Note: the PDK is modified. The flow below ran on ASAP7 with modified .lib files, in which the cells' delays, pin capacitances and power were randomly rescaled. The results are therefore not those of the original ASAP7. The other PDK files (.lef, .gds, wire RC) are unchanged.

[config.mk]
export PLATFORM = asap7
export DESIGN_NAME = adder_result_misr
export DESIGN_NICKNAME = d
export VERILOG_FILES = /design/src/rtl/adder_result_misr.sv
export SDC_FILE = /design/constraint.sdc
export NUM_CORES = 1
export LEC_CHECK = 0
export BUFFER_PORTS_ARGS = -buffer_cell BUFx2_ASAP7_75t_R
export CORE_AREA = 1 1 18.2 18.4
export CORNER = WC
export DETAILED_ROUTE_END_ITERATION = 16
export DIE_AREA = 0 0 19.2 19.4
export GPL_ROUTABILITY_DRIVEN = 1
export PLACE_DENSITY = 0.84
export SLEW_MARGIN = 5
export SYNTH_ARGS = -nofsm -noshare
export SYNTH_HDL_FRONTEND = slang
export SYNTH_SLANG_ARGS = --single-unit
export WC_NLDM_LIB_FILES = /design/modified/asap7sc7p5t_AO_RVT_SS_nldm_211120.lib /design/modified/asap7sc7p5t_INVBUF_RVT_SS_nldm_220122.lib /design/modified/asap7sc7p5t_OA_RVT_SS_nldm_211120.lib /design/modified/asap7sc7p5t_SIMPLE_RVT_SS_nldm_211120.lib /design/modified/asap7sc7p5t_SEQ_RVT_SS_nldm_220123.lib
[constraint.sdc]
# times in ps, capacitances in fF
create_clock -name clk -period 960 [get_ports clk]
set_clock_uncertainty 10 [all_clocks]
set_input_delay 96 -clock clk [delete_from_list [all_inputs] [get_ports clk]]
set_output_delay 96 -clock clk [all_outputs]
set_load 10 [all_outputs]
[src/rtl/adder_result_misr.sv]
// Response compactor: folds the adder {cout, sum} stream into a MISR and checks
// the signature after SAMPLE_COUNT samples. Optional watchdog: MISR_TIMEOUT_EN.
module adder_result_misr #(
   parameter int                   DATA_WIDTH     = 500,
   parameter int                   SIG_WIDTH      = 32,
   parameter logic [SIG_WIDTH-1:0] POLY           = 32'h04C11DB7,
   parameter logic [SIG_WIDTH-1:0] SEED           = '1,
   parameter int                   SAMPLE_COUNT   = 1024,
   parameter logic [SIG_WIDTH-1:0] GOLDEN_SIG     = '0,
   parameter int                   TIMEOUT_CYCLES = 4096
) (
   input  logic                              clk,
   input  logic                              reset,
   input  logic                              start,
   input  logic                              in_valid,
   input  logic [DATA_WIDTH-1:0]             data,
   input  logic                              cout,
   output logic                              busy,
   output logic                              done,
   output logic                              pass,
   output logic                              timeout,
   output logic [SIG_WIDTH-1:0]              signature,
   output logic [$clog2(SAMPLE_COUNT+1)-1:0] sample_cnt
);

   localparam int VEC_W  = DATA_WIDTH + 1;
   localparam int NCHUNK = (VEC_W + SIG_WIDTH - 1) / SIG_WIDTH;
   localparam int PAD_W  = NCHUNK * SIG_WIDTH;
   localparam int CNT_W  = $clog2(SAMPLE_COUNT + 1);
   localparam logic [CNT_W-1:0] CNT_LAST = CNT_W'(SAMPLE_COUNT - 1);

   if (SAMPLE_COUNT < 1 || TIMEOUT_CYCLES < 1) begin : g_param_check
      $error("adder_result_misr: SAMPLE_COUNT and TIMEOUT_CYCLES must be >= 1");
   end

   typedef enum logic [1:0] {S_IDLE, S_COLLECT, S_DONE} state_t;

   function automatic logic [SIG_WIDTH-1:0] fold(input logic [VEC_W-1:0] v);
      logic [PAD_W-1:0]     padded;
      logic [SIG_WIDTH-1:0] acc;
      padded = PAD_W'(v);
      acc    = '0;
      for (int i = 0; i < NCHUNK; i++) begin
         acc = acc ^ padded[i*SIG_WIDTH +: SIG_WIDTH];
      end
      return acc;
   endfunction

   function automatic logic [SIG_WIDTH-1:0] misr_step(input logic [SIG_WIDTH-1:0] s,
                                                      input logic [SIG_WIDTH-1:0] f);
      return {s[SIG_WIDTH-2:0], 1'b0} ^ (s[SIG_WIDTH-1] ? POLY : '0) ^ f;
   endfunction

   state_t               state_q, state_nx;
   logic [SIG_WIDTH-1:0] sig_q, sig_nx, sig_step;
   logic [CNT_W-1:0]     cnt_q, cnt_nx;
   logic                 pass_q, pass_nx;
   logic                 busy_q, done_q;

`ifdef MISR_TIMEOUT_EN
   localparam int WD_W = $clog2(TIMEOUT_CYCLES + 1);
   localparam logic [WD_W-1:0] WD_LAST = WD_W'(TIMEOUT_CYCLES - 1);
   logic [WD_W-1:0] wd_q, wd_nx;
   logic            tmo_q, tmo_nx;
`endif

   assign sig_step = misr_step(sig_q, fold({cout, data}));

   always_comb begin
      state_nx = state_q;
      sig_nx   = sig_q;
      cnt_nx   = cnt_q;
      pass_nx  = pass_q;
`ifdef MISR_TIMEOUT_EN
      wd_nx    = wd_q;
      tmo_nx   = tmo_q;
`endif
      case (state_q)
         S_IDLE, S_DONE: begin
            // A start with a coincident in_valid only re-seeds; the sample is dropped.
            if (start) begin
               state_nx = S_COLLECT;
               sig_nx   = SEED;
               cnt_nx   = '0;
               pass_nx  = 1'b0;
`ifdef MISR_TIMEOUT_EN
               wd_nx    = '0;
               tmo_nx   = 1'b0;
`endif
            end
         end
         S_COLLECT: begin
            if (in_valid) begin
               sig_nx = sig_step;
               cnt_nx = cnt_q + CNT_W'(1);
`ifdef MISR_TIMEOUT_EN
               wd_nx  = '0;
`endif
               if (cnt_q == CNT_LAST) begin
                  state_nx = S_DONE;
                  pass_nx  = (sig_step == GOLDEN_SIG);
               end
            end
`ifdef MISR_TIMEOUT_EN
            else if (wd_q == WD_LAST) begin
               state_nx = S_DONE;
               tmo_nx   = 1'b1;
               pass_nx  = 1'b0;
            end else begin
               wd_nx = wd_q + WD_W'(1);
            end
`endif
         end
         default: state_nx = S_IDLE;
      endcase
   end

   always_ff @(posedge clk) begin
      if (reset) begin
         state_q <= S_IDLE;
         sig_q   <= SEED;
         cnt_q   <= '0;
         pass_q  <= 1'b0;
         busy_q  <= 1'b0;
         done_q  <= 1'b0;
`ifdef MISR_TIMEOUT_EN
         wd_q    <= '0;
         tmo_q   <= 1'b0;
`endif
      end else begin
         state_q <= state_nx;
         sig_q   <= sig_nx;
         cnt_q   <= cnt_nx;
         pass_q  <= pass_nx;
         busy_q  <= (state_nx == S_COLLECT);
         done_q  <= (state_nx == S_DONE);
`ifdef MISR_TIMEOUT_EN
         wd_q    <= wd_nx;
         tmo_q   <= tmo_nx;
`endif
      end
   end

   assign busy       = busy_q;
   assign done       = done_q;
   assign pass       = pass_q;
   assign signature  = sig_q;
   assign sample_cnt = cnt_q;
`ifdef MISR_TIMEOUT_EN
   assign timeout    = tmo_q;
`else
   assign timeout    = 1'b0;
`endif

endmodule

[asap7_excerpts/config.mk]
# From asap7/config.mk (excerpt)
# A value set with ?= is a default, which the design's own settings replace.
export DONT_USE_CELLS          = *x1p*_ASAP7* *xp*_ASAP7*
export DONT_USE_CELLS          += SDF* ICG*
export MIN_ROUTING_LAYER       ?= M2
export MIN_CLK_ROUTING_LAYER   ?= M4
export MAX_ROUTING_LAYER       ?= M7
[asap7_excerpts/tech.lef]
# From asap7/lef/asap7_tech_1x_201209.lef (excerpt)
LAYER M2
  TYPE ROUTING ;
  DIRECTION HORIZONTAL ;
  WIDTH 0.018 ;
  PITCH 0.045 0.036 ;
END M2
LAYER M3
  TYPE ROUTING ;
  DIRECTION VERTICAL ;
  PITCH 0.036 ;
  WIDTH 0.018 ;
END M3
LAYER M4
  TYPE ROUTING ;
  DIRECTION HORIZONTAL ;
  PITCH 0.048 ;
  WIDTH 0.024 ;
END M4
LAYER M5
  TYPE ROUTING ;
  DIRECTION VERTICAL ;
  PITCH 0.048 ;
  WIDTH 0.024 ;
END M5
LAYER M6
  TYPE ROUTING ;
  DIRECTION HORIZONTAL ;
  PITCH 0.064 ;
  WIDTH 0.032 ;
END M6
LAYER M7
  TYPE ROUTING ;
  DIRECTION VERTICAL ;
  PITCH 0.064 ;
  WIDTH 0.032 ;
  TYPE ROUTING ;
  DIRECTION VERTICAL ;
END M7
# From asap7/lef/asap7sc7p5t_28_R_1x_220121a.lef (excerpt)
SITE asap7sc7p5t
  CLASS CORE ;
  SIZE 0.054 BY 0.270 ;
END asap7sc7p5t
[asap7_excerpts/setRC.tcl]
# From asap7/setRC.tcl (excerpt)
# Resistance in kohm and capacitance in fF, per um of wire. Final timing uses extracted values instead.
set_layer_rc -layer M2 -resistance 4.62311E-02 -capacitance 1.84542E-01
set_layer_rc -layer M3 -resistance 3.63251E-02 -capacitance 1.53955E-01
set_layer_rc -layer M4 -resistance 2.03083E-02 -capacitance 1.89434E-01
set_layer_rc -layer M5 -resistance 1.93005E-02 -capacitance 1.71593E-01
set_layer_rc -layer M6 -resistance 1.18619E-02 -capacitance 1.76146E-01
set_layer_rc -layer M7 -resistance 1.25311E-02 -capacitance 1.47030E-01
set_wire_rc -signal -resistance 3.23151E-02 -capacitance 1.73323E-01
set_wire_rc -clock -resistance 5.13971E-02 -capacitance 1.44549E-01
[asap7_excerpts/modified/cells.lib]
/* modified .lib: these are not the original PDK's values */
/* Excerpt of the modified library that the flow read. Cells: for some kinds of gate, the type with
   the most instances after synthesis (run 1). It also covers part of the worst setup path after
   synthesis (run 1). Some of that path's arcs have their delay table, with only the index points
   near the path's slews and loads. Further tables are examples, with their first few index points
   only. Units and nominal conditions, the same in each file, are given once. Other cells,
   attributes and tables are omitted. */
/* /design/modified/asap7sc7p5t_AO_RVT_SS_nldm_211120.lib (modified) */
library (asap7sc7p5t_AO_RVT_SS_nldm_211120) {
  delay_model : table_lookup;
  capacitive_load_unit (1,ff);
  leakage_power_unit : "1pW";
  time_unit : "1ps";
  voltage_unit : "1V";
  nom_voltage : 0.63;
  lu_table_template (delay_template_7x7_x1) {
    variable_1 : input_net_transition;
    variable_2 : total_output_net_capacitance;
  }
  cell (AO21x1_ASAP7_75t_R) {
    area : 0.08748;
    pin (Y) {
      direction : output;
      function : "(A1 * A2) + (B)";
      timing () {
        related_pin : "A1";
        timing_sense : positive_unate;
        timing_type : combinational;
        cell_fall (delay_template_7x7_x1) {
          index_1 ("5, 10, 20");
          index_2 ("0.72, 1.44");
          values ( \
            "24.9115, 28.7883", \
            "26.0804, 30.0038", \
            "28.5189, 32.3954" \
          );
        }
      }
    }
    pin (A1) {
      direction : input;
      capacitance : 0.421895;
    }
    pin (A2) {
      direction : input;
      capacitance : 0.433167;
    }
    pin (B) {
      direction : input;
      capacitance : 0.433896;
    }
  }
  cell (AO32x1_ASAP7_75t_R) {
    area : 0.11664;
    leakage_power () {
      value : 1682.79;
    }
    pin (Y) {
      direction : output;
      function : "(A1 * A2 * A3) + (B1 * B2)";
    }
    pin (A1) {
      direction : input;
      capacitance : 0.382922;
    }
    pin (A2) {
      direction : input;
      capacitance : 0.31394;
    }
    pin (A3) {
      direction : input;
      capacitance : 0.353546;
    }
    pin (B1) {
      direction : input;
      capacitance : 0.340621;
    }
    pin (B2) {
      direction : input;
      capacitance : 0.305937;
    }
  }
}
/* /design/modified/asap7sc7p5t_INVBUF_RVT_SS_nldm_220122.lib (modified) */
library (asap7sc7p5t_INVBUF_RVT_SS_nldm_211120) {
  lu_table_template (delay_template_7x7_x1) {
    variable_1 : input_net_transition;
    variable_2 : total_output_net_capacitance;
  }
  cell (BUFx2_ASAP7_75t_R) {
    area : 0.0729;
    leakage_power () {
      value : 1188.12;
    }
    pin (Y) {
      direction : output;
      function : "A";
      timing () {
        related_pin : "A";
        timing_sense : positive_unate;
        timing_type : combinational;
        cell_rise (delay_template_7x7_x1) {
          index_1 ("5, 10");
          index_2 ("1.44, 2.88, 5.76");
          values ( \
            "25.3834, 30.893, 40.94", \
            "27.3564, 32.8906, 42.8343" \
          );
        }
      }
    }
    pin (A) {
      direction : input;
      capacitance : 0.43559;
    }
  }
  cell (INVx1_ASAP7_75t_R) {
    area : 0.04374;
    leakage_power () {
      value : 728.373;
    }
    pin (Y) {
      direction : output;
      function : "!A";
      timing () {
        related_pin : "A";
        timing_sense : negative_unate;
        timing_type : combinational;
        cell_fall (delay_template_7x7_x1) {
          index_1 ("40, 80");
          index_2 ("2.88, 5.76, 11.52");
          values ( \
            "25.8586, 37.1567, 59.6389", \
            "35.6625, 49.6886, 72.3805" \
          );
        }
      }
    }
    pin (A) {
      direction : input;
      capacitance : 0.532465;
    }
  }
}
/* /design/modified/asap7sc7p5t_OA_RVT_SS_nldm_211120.lib (modified) */
library (asap7sc7p5t_OA_RVT_SS_nldm_211120) {
  lu_table_template (delay_template_7x7_x1) {
    variable_1 : input_net_transition;
    variable_2 : total_output_net_capacitance;
  }
  cell (OA21x2_ASAP7_75t_R) {
    area : 0.10206;
    leakage_power () {
      value : 2720.29;
    }
    pin (Y) {
      direction : output;
      function : "(A1 * B) + (A2 * B)";
      timing () {
        related_pin : "A1";
        timing_sense : positive_unate;
        timing_type : combinational;
        cell_rise (delay_template_7x7_x1) {
          index_1 ("5, 10, 20");
          index_2 ("1.44, 2.88");
          values ( \
            "20.8361, 24.8397", \
            "21.8926, 25.9016", \
            "24.2747, 28.2646" \
          );
        }
      }
    }
    pin (A1) {
      direction : input;
      capacitance : 0.528395;
    }
    pin (A2) {
      direction : input;
      capacitance : 0.559212;
    }
    pin (B) {
      direction : input;
      capacitance : 0.547556;
    }
  }
}
/* /design/modified/asap7sc7p5t_SIMPLE_RVT_SS_nldm_211120.lib (modified) */
library (asap7sc7p5t_SIMPLE_RVT_SS_nldm_211120) {
  lu_table_template (delay_template_7x7_x1) {
    variable_1 : input_net_transition;
    variable_2 : total_output_net_capacitance;
  }
  power_lut_template (power_template_7x7_x1) {
    variable_1 : input_transition_time;
    variable_2 : total_output_net_capacitance;
  }
  cell (AND3x1_ASAP7_75t_R) {
    area : 0.08748;
    leakage_power () {
      value : 980.07;
    }
    pin (Y) {
      direction : output;
      function : "(A * B * C)";
      timing () {
        related_pin : "A";
        timing_sense : positive_unate;
        timing_type : combinational;
        cell_rise (delay_template_7x7_x1) {
          index_1 ("10, 20");
          index_2 ("0.72, 1.44");
          values ( \
            "32.2412, 37.8597", \
            "34.9294, 40.5644" \
          );
        }
      }
    }
    pin (A) {
      direction : input;
      capacitance : 0.526721;
    }
    pin (B) {
      direction : input;
      capacitance : 0.490688;
    }
    pin (C) {
      direction : input;
      capacitance : 0.489929;
    }
  }
  cell (NAND2x1_ASAP7_75t_R) {
    area : 0.08748;
    leakage_power () {
      value : 958.706;
    }
    pin (Y) {
      direction : output;
      function : "(!A) + (!B)";
      timing () {
        related_pin : "A";
        timing_sense : negative_unate;
        timing_type : combinational;
        cell_rise (delay_template_7x7_x1) {
          index_1 ("5, 10");
          index_2 ("0.72, 1.44");
          values ( \
            "12.8318, 16.9005", \
            "14.2412, 18.345" \
          );
        }
      }
      internal_power () {
        related_pin : "B";
        rise_power (power_template_7x7_x1) {
          index_1 ("5, 10");
          index_2 ("0.72, 1.44, 2.88");
          values ( \
            "0.157931, 0.162871, 0.166464", \
            "0.151445, 0.15763, 0.161914" \
          );
        }
      }
    }
    pin (A) {
      direction : input;
      capacitance : 0.749168;
    }
    pin (B) {
      direction : input;
      capacitance : 0.7488;
    }
  }
  cell (NOR2x1_ASAP7_75t_R) {
    area : 0.08748;
    leakage_power () {
      value : 1825.92;
    }
    pin (Y) {
      direction : output;
      function : "(!A * !B)";
      timing () {
        related_pin : "B";
        timing_sense : negative_unate;
        timing_type : combinational;
        cell_rise (delay_template_7x7_x1) {
          index_1 ("10, 20");
          index_2 ("0.72, 1.44, 2.88");
          values ( \
            "9.31196, 12.6009, 19.0225", \
            "11.3945, 14.6605, 21.1286" \
          );
        }
      }
    }
    pin (A) {
      direction : input;
      capacitance : 0.723958;
    }
    pin (B) {
      direction : input;
      capacitance : 0.735854;
    }
  }
  cell (OR3x1_ASAP7_75t_R) {
    area : 0.08748;
    leakage_power () {
      value : 1466.12;
    }
    pin (Y) {
      direction : output;
      function : "(A) + (B) + (C)";
      timing () {
        related_pin : "A";
        timing_sense : positive_unate;
        timing_type : combinational;
        cell_rise (delay_template_7x7_x1) {
          index_1 ("5, 10");
          index_2 ("0.72, 1.44");
          values ( \
            "13.6681, 17.1307", \
            "14.9072, 18.3868" \
          );
        }
      }
    }
    pin (A) {
      direction : input;
      capacitance : 0.411884;
    }
    pin (B) {
      direction : input;
      capacitance : 0.383177;
    }
    pin (C) {
      direction : input;
      capacitance : 0.383568;
    }
  }
  cell (TIELOx1_ASAP7_75t_R) {
    area : 0.04374;
    leakage_power () {
      value : 1.80545;
    }
    pin (L) {
      direction : output;
      function : "0";
    }
  }
  cell (XNOR2x2_ASAP7_75t_R) {
    area : 0.16038;
    leakage_power () {
      value : 4329.55;
    }
    pin (Y) {
      direction : output;
      function : "(A * B) + (!A * !B)";
      timing () {
        related_pin : "A";
        timing_sense : positive_unate;
        timing_type : combinational;
        when : "B";
        cell_rise (delay_template_7x7_x1) {
          index_1 ("5, 10");
          index_2 ("1.44, 2.88, 5.76");
          values ( \
            "29.0033, 34.3559, 43.6042", \
            "30.207, 35.5614, 44.8106" \
          );
        }
      }
      internal_power () {
        related_pin : "B";
        when : "!A";
        rise_power (power_template_7x7_x1) {
          index_1 ("5, 10");
          index_2 ("1.44, 2.88, 5.76");
          values ( \
            "0.557927, 0.565887, 0.573593", \
            "0.552821, 0.560614, 0.568349" \
          );
        }
      }
    }
    pin (A) {
      direction : input;
      capacitance : 0.956322;
    }
    pin (B) {
      direction : input;
      capacitance : 0.910318;
    }
  }
}
/* /design/modified/asap7sc7p5t_SEQ_RVT_SS_nldm_220123.lib (modified) */
library (asap7sc7p5t_SEQ_RVT_SS_nldm_220123) {
  lu_table_template (delay_template_7x7) {
    variable_1 : input_net_transition;
    variable_2 : total_output_net_capacitance;
  }
  power_lut_template (passive_power_template_7x1) {
    variable_1 : input_transition_time;
  }
  cell (DFFHQNx1_ASAP7_75t_R) {
    area : 0.2916;
    leakage_power () {
      value : 2770.45;
    }
    pin (QN) {
      direction : output;
      function : "IQN";
      timing () {
        related_pin : "CLK";
        timing_sense : non_unate;
        timing_type : rising_edge;
        cell_rise (delay_template_7x7) {
          index_1 ("5, 10, 20");
          index_2 ("2.88, 5.76");
          values ( \
            "106.856, 132.19", \
            "109.025, 134.354", \
            "113.43, 138.769" \
          );
        }
      }
    }
    pin (CLK) {
      direction : input;
      capacitance : 0.401974;
      internal_power () {
        when : "(!D * !QN)";
        fall_power (passive_power_template_7x1) {
          index_1 ("5, 10");
          values ( \
            "0.609258, 0.606419" \
          );
        }
      }
    }
    pin (D) {
      direction : input;
      capacitance : 0.472253;
    }
    ff (IQN,IQNN) {
      clocked_on : "CLK";
      next_state : "!D";
    }
  }
}
Results with the modified .lib:
**Yosys cells after proc, flatten, opt, wreduce, memory -nomap -nowiden**

Index checks and enable logic that the tools add are counted.

- Register bits: 48
- Bits in latches: 0
- Bits in writable memories: 0
- Bits in read-only memories: 0
- Logic and storage cells: 53
- Memories: 0

- Add/subtract/negate cells: 1
- $mul: 0
- Div/mod/pow operators: 0
- $lt $le $gt $ge: 0
- Equal/unequal tests: 8
- Shift-type cells: 0
- Muxes and demuxes: 15
- Bitwise operators: 17
- Reduce and logical (&&, ||, !) cells: 6

Operators with widths:

| operator | number |
|---|---|
| bitwise XOR 32 bit | 15 |
| 2-to-1 mux 32 bit | 2 |
| one-hot mux 32 bit (2 select lines) | 1 |
| logical NOT 32 bit | 1 |
| bitwise XOR 32 x 21 -> 32 bit | 1 |
| bitwise XOR 32 x 27 -> 32 bit | 1 |
| 2-to-1 mux 27 bit | 1 |
| 2-to-1 mux 11 bit | 2 |
| one-hot mux 11 bit (2 select lines) | 1 |
| adder 11 x 1 -> 11 bit, second input constant | 1 |
| == test 11 x 10 -> 1 bit, second input constant | 1 |
| 2-to-1 mux 2 bit | 3 |
| != test 2 bit, second input constant | 3 |
| == test 2 x 1 -> 1 bit, second input constant | 2 |
| == test 2 bit, second input constant | 2 |
| one-hot mux 2 bit (2 select lines) | 1 |
| AND reduction 4 bit | 1 |
| 2-to-1 mux 1 bit | 3 |
| AND reduction 3 bit | 1 |
| logical NOT 2 bit | 1 |
| one-hot mux 1 bit (2 select lines) | 1 |
| nonzero test 2 bit | 1 |
| OR reduction 2 bit | 1 |

**Logic depth before layout (Yosys ltp)**

Gate-level depths: netlist (run 1).

- Depth in word-level cells: 20
- Depth in mapped cells: 9
- Gate-level depth less buffers: 8

**Worst setup path before layout (run 1)**

OpenSTA, ideal clock, no wires.

- Kind: reg-to-reg
- Start: reg, netlist name busy
- End: reg pass_q (netlist: pass)
- Arrival time: 415.6 ps
- Setup slack: 500.9 ps
- Cell stages (with the launch flop): 9
- Buffers on the path: 0
- Clock period less this slack: 459.1 ps
- Cell sequence: DFFHQNx1 INVx1 AND2x2 AO21x1 NOR2x1 AND4x1 AND4x1 AND3x1 AO31x2

RTL lines:

| what | RTL line | text |
|---|---|---|
| end signal: assignment | 134 | `pass_q <= pass_nx;` |
| end: declaration | 57 | `logic pass_q, pass_nx;` |

**Final worst setup path (run 1)**

- Start: reg sig_q[31] (netlist: signature[31])
- End: reg pass_q (netlist: pass)

- Cells in the longest elaborated chain, start to end: 7

RTL lines:

| what | RTL line | text |
|---|---|---|
| start: declaration | 55 | `logic [SIG_WIDTH-1:0] sig_q, sig_nx, sig_step;` |
| start signal: assignment | 132 | `sig_q <= sig_nx;` |
| 2-to-1 mux 27 bit | 51 | `return {s[SIG_WIDTH-2:0], 1'b0} ^ (s[SIG_WIDTH-1] ? POLY : '0) ^ f;` |
| bitwise XOR 32 x 27 -> 32 bit | 51 |  |
| bitwise XOR 32 bit | 51 |  |
| logical NOT 32 bit | 101 | `pass_nx = (sig_step == GOLDEN_SIG);` |
| 2-to-1 mux 1 bit | 99 | `if (cnt_q == CNT_LAST) begin` |
| 2-to-1 mux 1 bit | 93 | `if (in_valid) begin` |
| one-hot mux 1 bit (2 select lines) | 78 | `case (state_q)` |

Every way passes these cells. The select of a mux whose other input is x is not followed.
A chain may end at the register's enable or synchronous reset.

**The excerpt's cells in the synthesized netlist (run 1)**

Instances and area:

| cell type | number | area (sq um) |
|---|---|---|
| XNOR2x2 | 361 | 57.897 |
| INVx1 | 48 | 2.100 |
| DFFHQNx1 | 46 | 13.414 |
| NAND2x1 | 38 | 3.324 |
| AO32x1 | 28 | 3.266 |
| BUFx2 | 16 | 1.166 |
| AND3x1 | 11 | 0.962 |
| OR3x1 | 9 | 0.787 |
| AO21x1 | 5 | 0.437 |
| OA21x2 | 4 | 0.408 |
| NOR2x1 | 3 | 0.262 |
| TIELOx1 | 1 | 0.044 |
| other types (15) | 187 | 30.414 |
| total | 757 | 114.482 |

**Cell delays on the worst setup path before layout (run 1)**

OpenSTA, ideal clock, no wires.

- Kind: reg-to-reg
- Clock arrival at the launching flip-flop: 0.0 ps

Arcs:

| cell type | pins | edge in and out | input slew (ps) | load (fF) | cell delay (ps) |
|---|---|---|---|---|---|
| DFFHQNx1 | CLK to QN | rise to rise | 0.0 | 2.96 | 105.4 |
| INVx1 | A to Y | rise to fall | 71.9 | 11.36 | 69.2 |
| AND2x2 | A to Y | fall to fall | 96.8 | 1.71 | 56.4 |
| AO21x1 | A1 to Y | fall to fall | 19.1 | 1.21 | 31.0 |
| NOR2x1 | B to Y | fall to rise | 16.9 | 0.51 | 9.8 |
| AND4x1 | D to Y | rise to rise | 12.2 | 0.49 | 41.1 |
| AND4x1 | C to Y | rise to rise | 19.0 | 0.53 | 42.2 |
| AND3x1 | A to Y | rise to rise | 19.5 | 0.77 | 35.2 |
| AO31x2 | A3 to Y | rise to rise | 20.1 | 0.47 | 25.3 |

- Arrival time: 415.6 ps
- Data required time: 916.5 ps
- Setup slack: 500.9 ps

Results with the modified .lib:
==> impl_results.md, run 1 <==
- P_sw: 0.1280 mW
- Final core utilization: 53.05%
- Layout cell share with drive strength beyond 1: 75.40%
- Drt via density: approximately 6
- Reg2reg end: pass
- Most common cell in the netlist: XNOR2x2
- Chip height: 19.40 um
- Area Growth Syn to Fin: 37.49%
- Ys flop type: DFFHQNx1
- Internal Dissipation: 0.3057 mW
- # resized after CTS: 0
- Die X-Extent: 19.20 um
- Pwr Total: 0.4355 mW
- Cells on worst reg2reg path: 7
- Total clock sinks: 46
- Synth area leader: XNOR2x2
- Crit share post-route: 56.64%
- Worst Hold Class: primary input to flop
- Critical path required time: 1015 ps
- Largest net degree at the start of global routing: 38
- Sequential share of power: 16.8%
- Top area cells in the synthesized netlist: XNOR2x2, XNOR2x1, DFFHQNx1, XOR2x2, XOR2x1
- Io pins: 552
- Num CTS Buffers: 5
- Switching part of the total: between 20 and 30%
- Worst skew pair latency: 86 ps
- Maxcap violations: 0
- Maximum vdd drop: approximately 800 uV
- Final setup TNS: 0 ps
- Count of port buffers added during placement: 550
- Total gr overflow: 0
- DRT Wirelength: roughly 3200 um
- CTS max path bufs: 2
- Final Setup Violations: 0
- Final min period: 543.8 ps
- Pwr dens: around 2800 nW/um^2
- Critical Path End Type: flop
- N_diodes: 0
- Fill cells: around 1300
- Final hold vios: 0
- Mapped Area: roughly 110 um^2
- Worst setup SP type: flop
- M2 wire length: 955 um
- Register-to-Register Setup Slack: 416 ps
- Full die area: 372.5 um^2
- Number of global-route vias before repair: 9481
- FFs w/ async S/R, synth: 0%
- Yosys reg bits: 46
- Final setup margin: 416.2 ps
- Placer Congestion: about 0.66
- Post-route DRC: 0
- Avg Cell Area, Syn: 0.1512 um^2
- Postcts setup bufs: 0
- Outcome: finished, final reports clean
- Sequential-to-total area share from yosys stat: 11.72%
- Setup CP Type: flop to flop
- Worst Hold Margin: 18.12 ps
- RSZ-0062 raised after global routing: no
- Final nets: roughly 1800
- Gate Count Post-Synth: 757
- Total track usage: 10.31%
- DR iter-0 viols: 51
- Clock network power share: between 5 and 6%
- Max-slew violation count: 0
- Synth warnings: 1
- Clk slew on worst S/H paths: 43 ps
- # rows: 64
- Post-synth cell types: 27
- Crit. Startpoint: signature[31]
- M3 wire len: between 1000 and 1500 um
- Antenna viol nets, final: 0
- Global-route wire length before repair: approximately 4800 um
- Worst slew pin tran: 199.7 ps
- Via Count: 8570
- Net Count, Synth: 1262
- Max Clock Freq: 1839 MHz
- Worst R2R Start: signature[31]
- TritonRoute pass-1 iters: 4
- CTS tree: built
- Pleak: 1777 nW
- Routed wl M4: 504 um
- Placeable Area: 296.7 um^2
- Worst slack at placement: 416.1 ps
- Starting density of the core: between 30% and 40%
- CTS H-Tree Depth: 2
- Clock Tree Root: BUFx4
- Setup crit end: pass
- Post-CTS Hold Buffers: 0
- Crit path max fanout: 16
- HPWL Detailed: slightly below 3000 um
- Arrival time at the worst endpoint: 598 ps
- Most frequent cells after synthesis: XNOR2x2, XNOR2x1, INVx1
- Gate power share: between 70% and 80%
- Synth top area share: between 50% and 60%
- Routed len/inst: 2.253 um
- Slew HR: 37.58%
==> worst max-delay path, stage by stage (launching register included) <==
cell and delay [ps]:
DFFHQNx2 196, XNOR2x2 80, XNOR2x1 29, XNOR2x2 42, XNOR2x1 30, AND4x2 51, AND4x2 51, AO31x2 26
==> power by group through the flow <==
stage | Combinational [mW] | Clock (mW) | Sequential (mW)
floorplan | 0.288 | 0 | 0.0744
global placement | 0.340 | 0 | 0.0762
detailed placement | 0.342 | 0 | 0.0762
CTS | 0.343 | 0.0232 | 0.0735
global route | 0.352 | 0.0244 | 0.0738
finish | 0.339 | 0.0228 | 0.0734
==> final cells by class <==
cell class                 instances  area (um^2)  area share (%)
timing repair buffer             550        40.10           25.47
sequential                        46        13.43           8.531
clock inverter                     3       0.2479          0.1575
clock buffer                       5       0.5103          0.3242
tap                              128        3.732           2.371
tie                                1      0.04374         0.02779
inverter                          48        2.114           1.343
multi-input combinational        644        97.23           61.77
==> how the worst min path moves through the flow <==
stage | to | start | cells past startpoint | slack, ps
3_3_place_gp | sample_cnt[10] | sample_cnt[10] | 2 | 87
3_5_place_dp | sample_cnt[10] | sample_cnt[10] | 2 | 88
2_1_floorplan | sample_cnt[9] | sample_cnt[9] | 1 | 83
5_1_grt | sample_cnt[10] | reset | 2 | 16
4_1_cts | sample_cnt[10] | reset | 2 | 19
6_report | sample_cnt[10] | reset | 2 | 18
==> registers in the layout, summed over array words and instances (netlist names) <==
| name | count |
|---|---|
| sample_cnt | 11 |
| busy | 1 |
| state_q | 1 |
| signature | 32 |
| pass | 1 |
==> logic make-up (layout without fill, tap and decap cells) <==
logic type      after synthesis  in the layout  synth area share (%)
compound gates               44             44                 4.547
xor+xnor                    516            516                 73.80
buf+inv                      66            606                 3.311
flops                        46             46                 11.72
other cells                   1              1               0.03821
simple gates                 84             84                 6.584
==> through the flow <==
stage          instances  cell area, um^2
4_1_cts             1425            157.4
2_1_floorplan        757            114.5
6_report            1425            157.4
3_5_place_dp        1417            156.6
3_3_place_gp        1417            156.6
5_1_grt             1425            157.4
==> layer usage <==
layer | share of wire, % | vias to the layer above | GRT usage [%]
M5 | 10 | 2 | 6.003
M2 | 30 | 4248 | 18.40
M7 | 0 | - | 0
M3 | 44 | 793 | 20.31
M4 | 16 | 296 | 6.080
M6 | 0 | 0 | 0
M1 | - | 3231 | -
==> placed cells by master, fill, tap and decap left out, types with 2 or more instances in the layout <==
master      n
OR2x2       6
NOR2x1      3
AND2x2      7
XNOR2x2   361
AOI21x1     2
AND4x2      2
OAI21x1     2
INVx2       2
AND3x1     11
XNOR2x1    98
OA21x2      4
XOR2x2     36
AO32x1     28
BUFx2     550
INVx1      47
OR3x1       9
AND4x1      5
NAND2x1    38
XOR2x1     21
DFFHQNx1   45
BUFx4       5
OR4x1       2
AO21x1      5
(Power assumes the default switching activity.)
==> run 2, diff against run 1 <==
ABC_AREA = 1   (was unset)
CORE_AREA = unset   (was 1 1 18.2 18.4)
CORE_UTILIZATION = 49   (was unset)
DIE_AREA = unset   (was 0 0 19.2 19.4)
PLACE_DENSITY = 0.91   (was 0.84)
clock period = 475 ps   (was 960 ps; I/O delays follow)
Results with the modified .lib:
==> impl_results.md, run 2 <==
- Placer Congestion: 0.6200 (-5.8%)
- CTS tree: built
- N_diodes: 0 (unchanged)
- Commonest non-fill, non-tap cell in the layout: NOR2x1
- Maxcap violations: 0 (unchanged)
- Antenna viol nets, final: 0 (unchanged)
- Worst Hold Margin: 15.00 ps (-3.112 ps)
- Via Count: 17480 (+100%)
- Most frequent cells after synthesis: NOR2x1, INVx1, XOR2x2
- Worst skew pair latency: 73 ps (-12 ps)
- Worst path slowest cell: DFFHQNx2
- Total gr overflow: 0 (unchanged)
- Top area cells in the synthesized netlist: NOR2x1, XOR2x2, XNOR2x2, NOR3x1, INVx1
- Num CTS Buffers: 5 (unchanged)
- M3 wire len: 2640 um (+85%)
- Clk slew on worst S/H paths: 30 ps (-13 ps)
- Most common cell in the netlist: NOR2x1
- Global-route wire length before repair: 8214 um (+70%)
- FFs w/ async S/R, synth: 0% (unchanged)
- Final setup TNS: 0 ps (unchanged)
- Outcome: finished, final reports clean
- Crit path max fanout: 14 (-2)
- Avg Cell Area, Syn: 0.1055 um^2 (-30%)
- Final hold vios: 0 (unchanged)
- Routed wl M4: 596 um (+18%)
- Total clock sinks: 46 (unchanged)
- Worst slew pin tran: 144.2 ps (-55.52 ps)
- Final Setup Violations: 0 (unchanged)
- Final nets: 3143 (+75%)
- Pwr dens: 3735 nW/um^2 (+35%)
- Ys flop type: DFFHQNx1
- Setup CP Type: flop to flop
- Worst Hold Class: primary input to flop
- Total track usage: 11.26% (+0.95 points)
- Commonest non-fill, non-tap cells in the layout: NOR2x1, BUFx2, INVx1
- # rows: 78 (+22%)
- Die X-Extent: 23.40 um (+22%)
- RSZ-0062 raised after global routing: no
- Max Clock Freq: 2236 MHz (+22%)
- Arrival time at the worst endpoint: 504 ps (-94 ps)
- Full die area: 547.7 um^2 (+47%)
- Layout cell share with drive strength beyond 1: 37.55% (-38 points)
- Max-slew violation count: 0 (unchanged)
- Critical path required time: 532 ps (-483 ps)
- Worst setup SP type: flop
- Routed len/inst: 1.849 um (-18%)
- Pleak: 2946 nW (+66%)
- HPWL Detailed: 4838 um (+62%)
- CP peak stage delay: 120 ps (-76 ps)
- Post-route DRC: 0 (unchanged)
- Max FFs per register: 32 (unchanged)
- Cell mode on critical path: NOR2x1
- Mapped Area: 224.4 um^2 (+96%)
- CTS max path bufs: 2 (unchanged)
- Starting density of the core: 49.96% (+11 points)
- Area Growth Syn to Fin: 18.68%
- Synth top area share: 29.27% (-21 points)
- M2 wire length: 1558 um (+63%)
- Postcts setup bufs: 0 (unchanged)
- Pwr Total: 0.9949 mW (+130%)
- DR iter-0 viols: 125 (+150%)
- Largest net degree at the start of global routing: 34 (-11%)
- TritonRoute pass-1 iters: 3 (-1)
- Gate Count Post-Synth: 2127 (+180%)
- Fill cells: 2146 (+61%)
- Io pins: 552 (unchanged)
- Maximum vdd drop: 1490 uV (+86%)
- Final setup margin: 27.68 ps (-388.5 ps)
- Synth warnings: 1 (unchanged)
- Final min period: 447.3 ps (-96.46 ps)
- Crit share post-route: 94.17% (+38 points)
- Placeable Area: 449.2 um^2 (+51%)
- Number of global-route vias before repair: 18390 (+94%)
- Drt via density: 6.254 (+4.0%)
- Critical Path End Type: flop
- Yosys reg bits: 46 (unchanged)
- Synth area leader: NOR2x1
- DRT Wirelength: 5168 um (+61%)
- Chip height: 23.40 um (+21%)
- Finished Layout Cells: 2795 (+96%)
- Clock Tree Root: BUFx8
- CTS H-Tree Depth: 2 (unchanged)
- Worst slack at placement: 30.62 ps (-385.5 ps)
- DP Cell Count: 2786 (+97%)
- Count of port buffers added during placement: 550 (unchanged)
- Slew HR: 54.93% (+17 points)
- Post-synth cell types: 29 (+7.4%)
- Net Count, Synth: 2632 (+110%)
- Crit path cell chain: BUFx6f, XOR2x2, INVx1, NOR3x1, NOR2x1, NOR2x1, NOR2x1, NOR2x1, NOR2x1, NAND2x1, NOR2x1, NAND2x1, NOR3x1, AOI21x1, NOR2x1
- Sequential-to-total area share from yosys stat: 5.976% (-5.7 points)
[run 2: power breakdown]
part / internal (mW) / leakage [nW] / total (mW) / switching, mW
Clock: 0.0288 / 14.4 / 0.0622 / 0.0333
Sequential: 0.137 / 126 / 0.144 / 0.00670
Combinational: 0.427 / 2810 / 0.789 / 0.359
Total: 0.593 / 2950 / 0.995 / 0.399
[run 2: cell families (layout without fill, tap and decap cells)]
kind of cell / Yosys count / count (layout) / synth area share (%)
xor+xnor: 393 / 393 / 28.11
flops: 46 / 46 / 5.976
simple gates: 1053 / 1053 / 45.71
buf+inv: 402 / 914 / 8.900
other cells: 1 / 1 / 0.01949
compound gates: 232 / 232 / 11.28
[run 2: final cells by class]
cell class                 count  area [um^2]  area share (%)
multi-input combinational   1678        191.0           71.71
timing repair buffer         560        41.01           15.40
inverter                     346        15.21           5.709
sequential                    46        13.43           5.041
tap                          156        4.549           1.708
clock buffer                   5       0.8748          0.3284
clock inverter                 3       0.2479         0.09305
tie                            1      0.04374         0.01642
[run 2: through the flow]
stage / utilization, % / area (um^2)
after floorplan: - / 224.4
after global placement: 59.03 / 265.2
after detailed placement: 59.03 / 265.2
after CTS: 59.30 / 266.4
after global routing: 59.30 / 266.4
final: 59.30 / 266.4
[run 2: what timing repair did]
item / in CTS / in global routing
endpoints found under the hold margin: 1 / 0
hold buffers: 1 / 0
gates resized for setup: 0 / 0
[run 2: routing by layer]
| layer | up-vias | global-route usage, % | part of all wire (%) |
|---|---|---|---|
| M4 | 330 | 4.396 | 12 |
| M3 | 912 | 25.26 | 51 |
| M6 | 6 | 0 | 0 |
| M1 | 7411 | - | - |
| M5 | 6 | 4.454 | 7.2 |
| M7 | - | 0 | 0 |
| M2 | 8814 | 20.37 | 30 |
[run 2: worst max-delay path: cells and delay by family, from the launching register on]
family | cells | cell delay (ps)
and+or+nand+nor | 11 | 151
xor gates and xnor gates | 1 | 62
DFF | 1 | 120
AOI/OAI and AO/OA | 1 | 16
buffers and inverters | 2 | 72
[run 2: worst paths after layout]
kind                 start       endpoint  slack, ps  depth (start not counted)
max reg2reg  signature[31]           pass         28                         15
min               in_valid  signature[30]         15                          5
min reg2reg     state_q[1]     state_q[1]         86                          2
max          signature[31]           pass         28                         15
==> run 3, diff against run 2 <==
ABC_AREA = unset   (was 1)
CORE_AREA = 1 1 18.2 18.4   (was unset)
CORE_UTILIZATION = unset   (was 49)
DIE_AREA = 0 0 19.2 19.4   (was unset)
GPL_TIMING_DRIVEN = 0   (was unset)
PLACE_DENSITY = 0.86   (was 0.91)
Results with the modified .lib:
==> impl_results.md, run 3 (synthesis results as in run 1) <==
- DR iter-0 viols: 81 (-35%)
- Total track usage: 10.67% (-0.59 points)
- Area Growth Syn to Fin: 39.54%
- Count of port buffers added during placement: 549 (-0.18%)
- Io pins: 552 (unchanged)
- Worst setup SP type: flop
- HPWL Detailed: 3137 um (-35%)
- Hold_sp: in_valid
- Routed len/inst: 2.312 um (+25%)
- Commonest non-fill, non-tap cells in the layout: BUFx2, XNOR2x2, XNOR2x1
- Full die area: 372.5 um^2 (-32%)
- WP buf/inv: 3 (+1)
- Worst hold path depth: 4 (-1)
- Worst R2R Start: signature[31]
- Pleak: 1811 nW (-39%)
- Final nets: 1825 (-42%)
- Outcome: complete, but fails checks
- Clock Tree Root: BUFx4
- Final core utilization: 53.84% (-5.5 points)
- Worst Hold Margin: 8.205 ps (-6.798 ps)
- Worst slew pin tran: 91.65 ps (-52.55 ps)
- Maxcap violations: 0 (unchanged)
- Failing checks: setup timing
- Clk slew on worst S/H paths: 43 ps (+13 ps)
- TritonRoute pass-1 iters: 4 (+1)
- Critical Path End Type: flop
- Area of the multi-input gates: 97.41 um^2 (-49%)
- Arrival time at the worst endpoint: 543 ps (+39 ps)
- Max FFs per register: 32 (unchanged)
- Chip height: 19.40 um (-17%)
- Hold EP: busy
- GR Layer Usage M3: 21.75% (-3.5 points)
- Placer Congestion: 0.6621 (+6.8%)
- Starting density of the core: 38.58% (-11 points)
- Total gr overflow: 0 (unchanged)
- Fill cells: 1321 (-38%)
- Largest net degree at the start of global routing: 16 (-53%)
- CTS max path bufs: 2 (unchanged)
- Total clock sinks: 46 (unchanged)
- N_diodes: 0 (unchanged)
- Global-route wire length before repair: 4911 um (-40%)
- RSZ-0062 raised after global routing: yes
- Reg2reg end: pass
- Crit share post-route: 102.3% (+8.2 points)
- Final setup margin: -11.13 ps (-38.81 ps)
- Crit path max fanout: 8 (-6)
- Register area: 13.41 um^2 (-0.11%)
- Register-to-Register Setup Slack: -11 ps (-39 ps)
- Commonest non-fill, non-tap cell in the layout: BUFx2
- Num CTS Buffers: 5 (unchanged)
- Maximum vdd drop: 1672 uV (+12%)
- Layout cell share with drive strength beyond 1: 75.78% (+38 points)
- Crit path cell chain: BUFx12, BUFx12f, BUFx6f, XNOR2x2, XNOR2x1, XNOR2x2, XNOR2x1, AND4x2, AO31x2
- Most Crowded Layer GR: M3
- CTS H-Tree Depth: 2 (unchanged)
- Max Clock Freq: 2057 MHz (-8.0%)
- Max-slew violation count: 0 (unchanged)
- M2 usage: 18.35% (-2.0 points)
- Grt M4 use: 6.587% (+2.2 points)
- Critical path required time: 532 ps (about the same)
- DRT Wirelength: 3350 um (-35%)
- Setup CP Type: flop to flop
- Drt via density: 5.934 (-5.1%)
- # rows: 64 (-18%)
- Final setup TNS: -11.13 ps (-11.13 ps)
- Placeable Area: 296.7 um^2 (-34%)
- Worst slack at placement: -20.51 ps (-51.13 ps)
- Cells on worst reg2reg path: 9 (-6)
- Final hold vios: 0 (unchanged)
- Pwr dens: 5586 nW/um^2 (+50%)
- Post-route DRC: 0 (unchanged)
- Worst skew pair latency: 88 ps (+15 ps)
- Worst path slowest cell: DFFHQNx1
- Final Setup Violations: 1 (+1)
- Die X-Extent: 19.20 um (-18%)
- Final min period: 486.1 ps (+38.81 ps)
- Slew HR: 71.36% (+16 points)
- CP peak stage delay: 103 ps (-17 ps)
- Antenna viol nets, final: 0 (unchanged)
- Number of global-route vias before repair: 9378 (-49%)
- CP delay by family, top: XOR/XNOR gates
- Worst Hold Class: primary input to flop
- CTS tree: built
- Via Count: 8599 (-51%)
run 3: cell count changes in the layout (fill, tap and decap cells not counted), moves of 97 or more:
cell     delta
NOR2x1    -748
INVx1     -293
XNOR2x2   +208
XOR2x2    -200
NOR3x1    -141
XNOR2x1    +97
run 3: final cells by class:
cell class                 count  area share [%]
tie                            1         0.02738
clock inverter                 3          0.1552
clock buffer                   5          0.3194
inverter                      48           1.314
timing repair buffer         556           25.44
multi-input combinational    644           60.97
sequential                    46           8.396
tap                          128           2.336
buffer                        18           1.040
run 3: what timing repair did:
item / in CTS / in global routing
gates resized for setup: 1 / 1
hold buffers: 4 / 0
setup buffers: 3 / 0
hold endpoints to repair: 4 / 0
pin swaps: 5 / 8
endpoints found under the setup margin: 1 / 5
run 3: worst register-to-register path, stage by stage (launching register included):
cell and delay [ps]:
DFFHQNx1 103, BUFx12 52, BUFx12f 36, BUFx6f 33
XNOR2x2 42, XNOR2x1 31, XNOR2x2 54, XNOR2x1 25
AND4x2 53, AO31x2 26
run 3: routing by layer:
layer	wire [um]	vias up	part of all wire (%)
M2	949	4263	28
M6	0	0	0
M4	529	264	16
M5	301	0	9.0
M1	-	3279	-
M7	0	-	0
M3	1570	793	47
run 3: worst max-delay path by stage:
stage | from | endpoint | slack (ps) | cells past startpoint
5_1_grt | signature[31] | pass | -27 | 9
2_1_floorplan | busy | pass | 16 | 8
3_5_place_dp | signature[31] | pass | -21 | 9
3_3_place_gp | signature[31] | pass | -20 | 9
4_1_cts | signature[31] | pass | -20 | 9
6_report | signature[31] | pass | -11 | 9
run 3: power by group:
group,switching [mW],internal [mW]
registers,0.00706,0.139
logic,0.229,0.468
clock network,0.0306,0.0166
total,0.267,0.624
run 3: through the flow:
stage / total power, mW / instances / instance area (um^2)
global route: 0.9219 / 1449 / 159.8
CTS: 0.8989 / 1449 / 159.6
global placement: 0.8443 / 1434 / 158.2
finish: 0.8924 / 1449 / 159.8
floorplan: 0.7313 / 757 / 114.5
detailed placement: 0.8498 / 1434 / 158.2
